$ cat src/rtl/chol_diag_prep.sv
// rtl/chol_diag_prep.sv - Cholesky diagonal residual accumulator and latency-timed sqrt feeder.
// Optional diag_err output (non-positive-definite flag) is enabled by defining CHOL_DIAG_ERR_EN.
module chol_diag_prep #(
    parameter int SQRT_LAT = 17,
    parameter int N_W      = 4,
    parameter int ACC_W    = 40
) (
    input  logic                    clk,
    input  logic                    rst,
    input  logic                    clken,
    input  logic                    start,
    input  logic [31:0]             a_diag,
    input  logic [N_W-1:0]          n_terms,
    input  logic                    l_valid,
    input  logic signed [15:0]      l_data,
    output logic                    busy,
    output logic                    sqrt_valid,
    output logic [31:0]             sqrt_data,
    input  logic [31:0]             sqrt_out,
    output logic                    diag_valid,
`ifdef CHOL_DIAG_ERR_EN
    output logic                    diag_err,
`endif
    output logic [31:0]             diag_out
);

    localparam int WC_W = $clog2(SQRT_LAT + 1);

    typedef enum logic [1:0] {S_IDLE, S_ACCUM, S_ISSUE, S_WAIT} state_t;

    state_t                  state_q, state_d;
    logic signed [ACC_W-1:0] acc_q, acc_d;
    logic [N_W-1:0]          cnt_q, cnt_d;
    logic [WC_W-1:0]         wcnt_q, wcnt_d;
    logic [31:0]             sqrt_data_q, sqrt_data_d;
    logic [31:0]             diag_out_q, diag_out_d;
    logic                    diag_valid_q, diag_valid_d;
    logic signed [31:0]      l_ext, l_sq;
    logic                    acc_pos;
`ifdef CHOL_DIAG_ERR_EN
    logic                    clamp_q, clamp_d;
    logic                    diag_err_q, diag_err_d;
`endif

    // The square of a 16-bit signed value is at most 2^30, so it stays positive in 32 bits.
    assign l_ext   = 32'(l_data);
    assign l_sq    = l_ext * l_ext;
    assign acc_pos = !acc_d[ACC_W-1] && (acc_d != '0);

    always_ff @(posedge clk) begin
        if (rst) begin
            state_q      <= S_IDLE;
            acc_q        <= '0;
            cnt_q        <= '0;
            wcnt_q       <= '0;
            sqrt_data_q  <= '0;
            diag_out_q   <= '0;
            diag_valid_q <= 1'b0;
`ifdef CHOL_DIAG_ERR_EN
            clamp_q      <= 1'b0;
            diag_err_q   <= 1'b0;
`endif
        end else if (clken) begin
            state_q      <= state_d;
            acc_q        <= acc_d;
            cnt_q        <= cnt_d;
            wcnt_q       <= wcnt_d;
            sqrt_data_q  <= sqrt_data_d;
            diag_out_q   <= diag_out_d;
            diag_valid_q <= diag_valid_d;
`ifdef CHOL_DIAG_ERR_EN
            clamp_q      <= clamp_d;
            diag_err_q   <= diag_err_d;
`endif
        end
    end

    always_comb begin
        state_d      = state_q;
        acc_d        = acc_q;
        cnt_d        = cnt_q;
        wcnt_d       = wcnt_q;
        sqrt_data_d  = sqrt_data_q;
        diag_out_d   = diag_out_q;
        diag_valid_d = 1'b0;
`ifdef CHOL_DIAG_ERR_EN
        clamp_d      = clamp_q;
        diag_err_d   = diag_err_q;
`endif
        case (state_q)
            S_IDLE: begin
                if (start) begin
                    acc_d   = {{(ACC_W-32){1'b0}}, a_diag};
                    cnt_d   = n_terms;
                    state_d = (n_terms == '0) ? S_ISSUE : S_ACCUM;
                end
            end
            S_ACCUM: begin
                if (l_valid) begin
                    acc_d = acc_q - ACC_W'(l_sq);
                    cnt_d = cnt_q - 1'b1;
                    if (cnt_q == N_W'(1)) begin
                        state_d = S_ISSUE;
                    end
                end
            end
            S_ISSUE: begin
                state_d = S_WAIT;
                wcnt_d  = WC_W'(SQRT_LAT);
            end
            S_WAIT: begin
                wcnt_d = wcnt_q - 1'b1;
                // The decrement to zero marks the cycle the sqrt result is stable.
                if (wcnt_q == WC_W'(1)) begin
                    diag_out_d   = sqrt_out;
                    diag_valid_d = 1'b1;
                    state_d      = S_IDLE;
`ifdef CHOL_DIAG_ERR_EN
                    diag_err_d   = clamp_q;
`endif
                end
            end
            default: state_d = S_IDLE;
        endcase
        // Register the clamped residual on the way into ISSUE so it is stable for the issue cycle and after.
        if (state_d == S_ISSUE) begin
            sqrt_data_d = acc_pos ? acc_d[31:0] : 32'd0;
`ifdef CHOL_DIAG_ERR_EN
            clamp_d     = !acc_pos;
`endif
        end
    end

    always_comb begin
        busy       = (state_q != S_IDLE);
        sqrt_valid = (state_q == S_ISSUE);
        sqrt_data  = sqrt_data_q;
        diag_valid = diag_valid_q;
        diag_out   = diag_out_q;
`ifdef CHOL_DIAG_ERR_EN
        diag_err   = diag_err_q;
`endif
    end

endmodule

$ cat config.mk
export PLATFORM = asap7
export DESIGN_NAME = chol_diag_prep
export DESIGN_NICKNAME = d
export VERILOG_FILES = /design/src/rtl/chol_diag_prep.sv
export SDC_FILE = /design/constraint.sdc
export NUM_CORES = 1
export LEC_CHECK = 0
export BUFFER_PORTS_ARGS = -buffer_cell BUFx2_ASAP7_75t_R
export CAP_MARGIN = 30
export CELL_PAD_IN_SITES_DETAIL_PLACEMENT = 1
export CELL_PAD_IN_SITES_GLOBAL_PLACEMENT = 2
export CORE_MARGIN = 2.5
export CORE_UTILIZATION = 40
export CORNER = BC
export CTS_CLUSTER_DIAMETER = 5
export DETAILED_ROUTE_END_ITERATION = 8
export PLACE_DENSITY_LB_ADDON = 0.2
export SLEW_MARGIN = 25
export SYNTH_ARGS = -nofsm -noshare
export SYNTH_HDL_FRONTEND = slang
export SYNTH_SLANG_ARGS = --single-unit
$ cat constraint.sdc
# times in ps, capacitances in fF
create_clock -name clk -period 1060 [get_ports clk]
set_input_delay 53 -clock clk [delete_from_list [all_inputs] [get_ports clk]]
set_output_delay 53 -clock clk [all_outputs]
set_load 1 [all_outputs]
==> impl_results.md, run 1 <==
* Routed wire per std cell at 2.632 µm
* Clk slew on worst S/H paths at 10 ps
* Worst slack, placed at 230.7 ps
* Estimated wirelength of the detail-placed design at 5135 µm
* Initial Utilization at 40.41%
* Non-filler cells, final at 2,337
* Setup_tns at 0 ps
* Syn Inst Count at 2,060
* Pin count of the biggest net entering global routing at 45
* Hold path startpoint: sqrt_out[2]
* Hold Path Class: input port to register
* Commonest non-fill, non-tap cell in the layout: INVx1
* Max-slew headroom at 36.72%
* N_diodes at 0
* Total Die Area at 870.5 µm²
* Number of global-route vias before repair at 16,507
* Final routed DRC violation total at 0
* Total of max-cap violations at 0
* Final worst setup slack at 279.0 ps
* Fmax at 1280 MHz
* Synth top area cells: FAx1 (23%), DFFHQNx1 (14%), INVx1 (9.3%), XNOR2x2 (7.7%), NAND2x1 (5.5%)
* Synth cell types at 46
* Worst flop-to-flop path endpoint: sqrt_data[18]
* Routed WL at 6152 µm
* Hold Path Depth at 2
* Number of nets in the layout at 2,508
* Mapped Nets at 2,424
* Share of cells above drive strength 1 at 34.86%
* Vias at 17,178
* Clk buf depth at 2
* Global placement routability congestion at 0.5644
* Initial drt markers at 431
* # Post-CTS Setup Buffers at 0
* DIE HEIGHT at 29.50 µm
* Final instance area at 259.8 µm²
* Post-synth top area cell: FAx1
* Worst r2r src: acc_q[13]
* TritonCTS Buffers at 17
* Cell Area, Placed at 250.7 µm²
* Max Slew Vio Count at 0
* Critical path arrival at 825 ps
* Area grow syn2layout at 8.164%
* CP Data Required Time at 1104 ps
* #FFs+latches synth at 116
* Crit-path max FO at 33
* Final period util at 73.68%
* CTS tree: built
* Min Tclk post-route at 781.0 ps
* First-pass GRT wire length at 9508 µm
* Unrepaired setup endpoints after global routing: no
* First-pass DRT Iterations at 5
* Worst-skew pair later-pin latency at 62 ps
* Post-CTS sizing at 0
* Post-cts hold buffer count at 0
* Post-synth top area share at 23.37%
* Die width at 29.50 µm
* Filler Cells Inserted at 3,942
* Port Buffers at 155
* Most frequent cells in the layout: INVx1 (506), FAx1 (275), BUFx2 (155)
* GRT overflow at 0
* Placed Cells at 2,305
* Post-DRT Antenna Nets at 0
* R2R Setup Slk at 427 ps
* Final hold violations at 0
* Mapped Area at 240.2 µm²
* Ys async rst share at 0%
* Avg Inst Size Synth at 0.1166 µm²
* Vias per inst at 7.350
* Final Skew at 7.266 ps
* Total global-route track usage at 8.575%
* CTS Sinks at 116
* Post-synthesis sequential area ratio at 14.08%
* Status: finished clean
* CTS Root Cell: BUFx8
* Slew @ Worst Pin at 202.5 ps
* Final setup violation count at 0
* Worst Setup End Kind: register
* H-tree levels at 4
* Placement Rows at 90
* Critical path class: input port to register
* Hold Path End: diag_out[2]
* # IOs at 156
* Core area at 594.4 µm²
* Reg2reg path depth at 17
* Primary FF master, synth: DFFHQNx1
* Ys Warns at 1
* Critical path launch point type: input port
through the flow:
step / utilization [%] / hold WS, ps
floorplan: - / 44.90
CTS: 43.71 / 9.031
global route: 43.71 / 10.97
detailed placement: 42.18 / 43.49
finish: 43.71 / 12.53
global placement: 41.91 / 43.39
flip-flops by register name, indices dropped and copies added (netlist names):
name / cells
acc_q: 40
cnt_q: 4
diag_out: 32
diag_valid: 1
sqrt_data: 32
state_q: 2
wcnt_q: 5
critical path: stages:
cell	delay, ps
BUFx2	24
BUFx3	39
AND2x2	85
FAx1	88
FAx1	59
FAx1	91
XNOR2x2	31
FAx1	74
XOR2x2	43
NAND2x1	14
NOR2x1	20
AND4x1	25
AND3x1	23
OA21x2	19
OA31x2	50
AO32x1	24
layer usage:
metal	track usage (%)	vias to the layer above	wire length [µm]
M4	1.545	118	458
M1	-	6019	-
M6	0	0	3
M3	17.06	794	2955
M2	21.06	10241	2518
M7	0	-	0
M5	1.875	6	216
kinds of logic after synthesis:
family                     Yosys count  share of synthesized area, %
buffers and inverters              610                         12.61
and+or+nand+nor                    473                         17.66
AOI/OAI and AO/OA                  359                         17.74
adders and majority gates          326                         26.16
xor gates and xnor gates           176                         11.75
DFF                                116                         14.08
synthesized netlist by cell type, types with 2 or more instances:
cell type  count
OA22x2         2
AO32x2         6
AOI211x1       3
AOI21x1       14
BUFx3          2
NAND2x1      152
AND4x1        14
AND5x1         5
NAND2x2        2
DFFHQNx1     116
MAJx2         51
OA211x2       73
AOI221x1       4
XOR2x2        60
OAI21x1       21
AO32x1        32
INVx1        508
XNOR2x2      116
OAI22x1        4
OA31x2         6
AND3x1        41
OR4x1         13
OR3x1         24
AO31x2         5
BUFx6f         8
AND2x2       125
OA21x2        48
BUFx2         90
AOI22x1        6
AO221x1       27
AO22x2         3
FAx1         275
AO21x1        85
AO211x2        4
OR2x2         46
NOR3x1         3
NOR2x1        45
AO22x1        13
layout make-up:
cell class / instances / area, µm² / area share (%)
well taps: 180 / 5.249 / 2.020
clock buffers: 25 / 8.194 / 3.154
inverters: 509 / 22.31 / 8.586
clock inverters: 7 / 0.9040 / 0.3479
flip-flops and latches: 116 / 33.83 / 13.02
multi-input cells: 1334 / 176.1 / 67.77
repair buffers: 166 / 13.25 / 5.101
worst max-delay path by stage:
| stage | from | to | depth (start not counted) |
|---|---|---|---|
| final | l_data[15] | sqrt_data[12] | 16 |
| after global routing | l_data[15] | sqrt_data[18] | 16 |
| after CTS | l_data[15] | sqrt_data[31] | 16 |
| after detailed placement | l_data[15] | sqrt_data[31] | 16 |
| after global placement | l_data[15] | sqrt_data[31] | 16 |
| after floorplan | l_data[15] | sqrt_data[25] | 24 |
Power of run 1 is left out: the tool's default activity adds up to more than one toggle a clock period on the data nets, which glitch-free logic cannot reach.
==> run 2, diff against run 1 <==
Clock period 1060 ps to 740 ps, I/O delays scaled along.
==> run 2 against run 1 <==
  * Worst setup slack worse by 230 ps
  * Clock-buffer cell count is 2 lower
  * Core utilization is 0.70 points higher
  * Cell area increased by 1.6%
  * Register-to-register slack got worse by 320 ps
  * Sequential share of layout area decreased by 0.20 points
  * Via count rose by 1.1%
==> impl_results.md, run 2 (synthesized netlist as in run 1, its figures left out) <==
* CTS tree: built
* Slew @ Worst Pin at 198.2 ps
* Share of cells above drive strength 1 at 36.65%
* Register with the most flip-flops: acc_q
* Post-DRT Antenna Nets at 0
* Final routed DRC violation total at 0
* Min Tclk post-route at 696.0 ps
* CTS Sinks at 116
* Total of max-cap violations at 0
* Clk slew on worst S/H paths at 9 ps
* Final setup violation count at 0
* Crit-path max FO at 32
* DIE HEIGHT at 29.50 µm
* Max Slew Vio Count at 0
* Total Die Area at 870.5 µm²
* Global placement routability congestion at 0.5836
* Vias per inst at 7.239
* Critical path arrival at 739 ps
* Hold Path Class: input port to register
* Port Buffers at 155
* GRT overflow at 0
* Number of nets in the layout at 2,569
* H-tree levels at 4
* Status: finished clean
* Largest register FFs at 40
* Post-cts hold buffer count at 30
* Number of global-route vias before repair at 16,918
* Critical path launch point type: input port
* Final period util at 94.05%
* CP Data Required Time at 783 ps
* Estimated wirelength of the detail-placed design at 5240 µm
* Non-filler cells, final at 2,398
* Commonest non-fill, non-tap cell in the layout: INVx1
* First-pass DRT Iterations at 4
* Final hold violations at 0
* TritonCTS Buffers at 17
* # IOs at 156
* Worst-skew pair later-pin latency at 60 ps
* Fmax at 1437 MHz
* Initial Utilization at 40.41%
* Routed wire per std cell at 2.623 µm
* Worst Setup End Kind: register
* Unrepaired setup endpoints after global routing: no
* Clk buf depth at 2
* Critical path class: input port to register
* Placed Cells at 2,333
* Die width at 29.50 µm
* Area grow syn2layout at 9.894%
* Wire length on M3 at 3042 µm
* # Post-CTS Setup Buffers at 0
* Hold path startpoint: sqrt_out[29]
* Total global-route track usage at 8.719%
* N_diodes at 0
* Most frequent cells in the layout: INVx1 (506), FAx1 (275), BUFx2 (186)
* Worst r2r src: acc_q[13]
* Post-CTS sizing at 0
* Vias at 17,360
* Max-slew headroom at 38.07%
* M4 Routed Length at 409 µm
* Placement Rows at 90
* CTS Root Cell: BUFx8
* Initial drt markers at 461
* Core area at 594.4 µm²
* Final Skew at 6.878 ps
* Worst Setup SP: l_data[11]
* Routed WL at 6289 µm
* M2 Routed Length at 2652 µm
* Pin count of the biggest net entering global routing at 52
* First-pass GRT wire length at 9666 µm
-- run 2: changes by cell type in the layout (fill, tap and decap cells not counted), moves of 2 or more --
cell | previous run | this run
BUFx2 | 155 | 186
BUFx3 | 4 | 31
BUFx6f | 3 | 7
BUFx24 | 5 | 2
INVx5 | 2 | 4
-- run 2: area by class of cell --
cell class	instances	area, µm²
clock inverter	9	1.312
sequential	116	33.83
clock buffer	23	6.998
timing repair buffer	227	18.20
tap	180	5.249
inverter	509	22.31
multi-input combinational	1334	176.1
fill	4005	330.5
-- run 2: critical path, stage by stage --
cell and delay [ps]:
BUFx2 26, NAND2x1 24, INVx1 19, FAx1 28
FAx1 119, FAx1 84, FAx1 45, INVx1 16
FAx1 32, INVx1 15, FAx1 59, XOR2x2 41
NAND2x1 11, OA21x2 23, OAI21x1 10, AO21x1 18
AO21x1 18, OA21x2 20, OA31x2 49, AO32x1 25
-- run 2: worst paths after layout --
path / end / slack, ps / cells after the start
setup / recovery: sqrt_data[22] / 44 / 20
hold / removal: diag_out[29] / 2 / 2
setup reg to reg: sqrt_data[22] / 106 / 17
hold reg to reg: sqrt_data[1] / 44 / 2
-- run 2: per-layer routing --
layer  GRT usage [%]  vias up  part of all wire [%]
M1                 -     6140                     -
M2             21.71    10343                    42
M3             17.54      770                    48
M4             1.315      105                   6.5
M5             1.582        2                   2.9
M6                 0        0                     0
M7                 0        -                     0
-- run 2: through the flow --
stage                     util (%)  hold WS [ps]  setup TNS (ps)  setup slack (ps)  instance area [µm²]
after floorplan                  -         42.97               0             1.305                240.2
after CTS                    44.34        0.2101               0             39.90                263.6
final                        44.41         1.802               0             44.03                264.0
after global routing         44.41        0.6040               0             10.36                264.0
after global placement       42.43         43.17          -274.3            -12.23                252.2
after detailed placement     42.58         43.50          -488.3            -18.87                253.1
Power of run 2 is left out for the same reason.
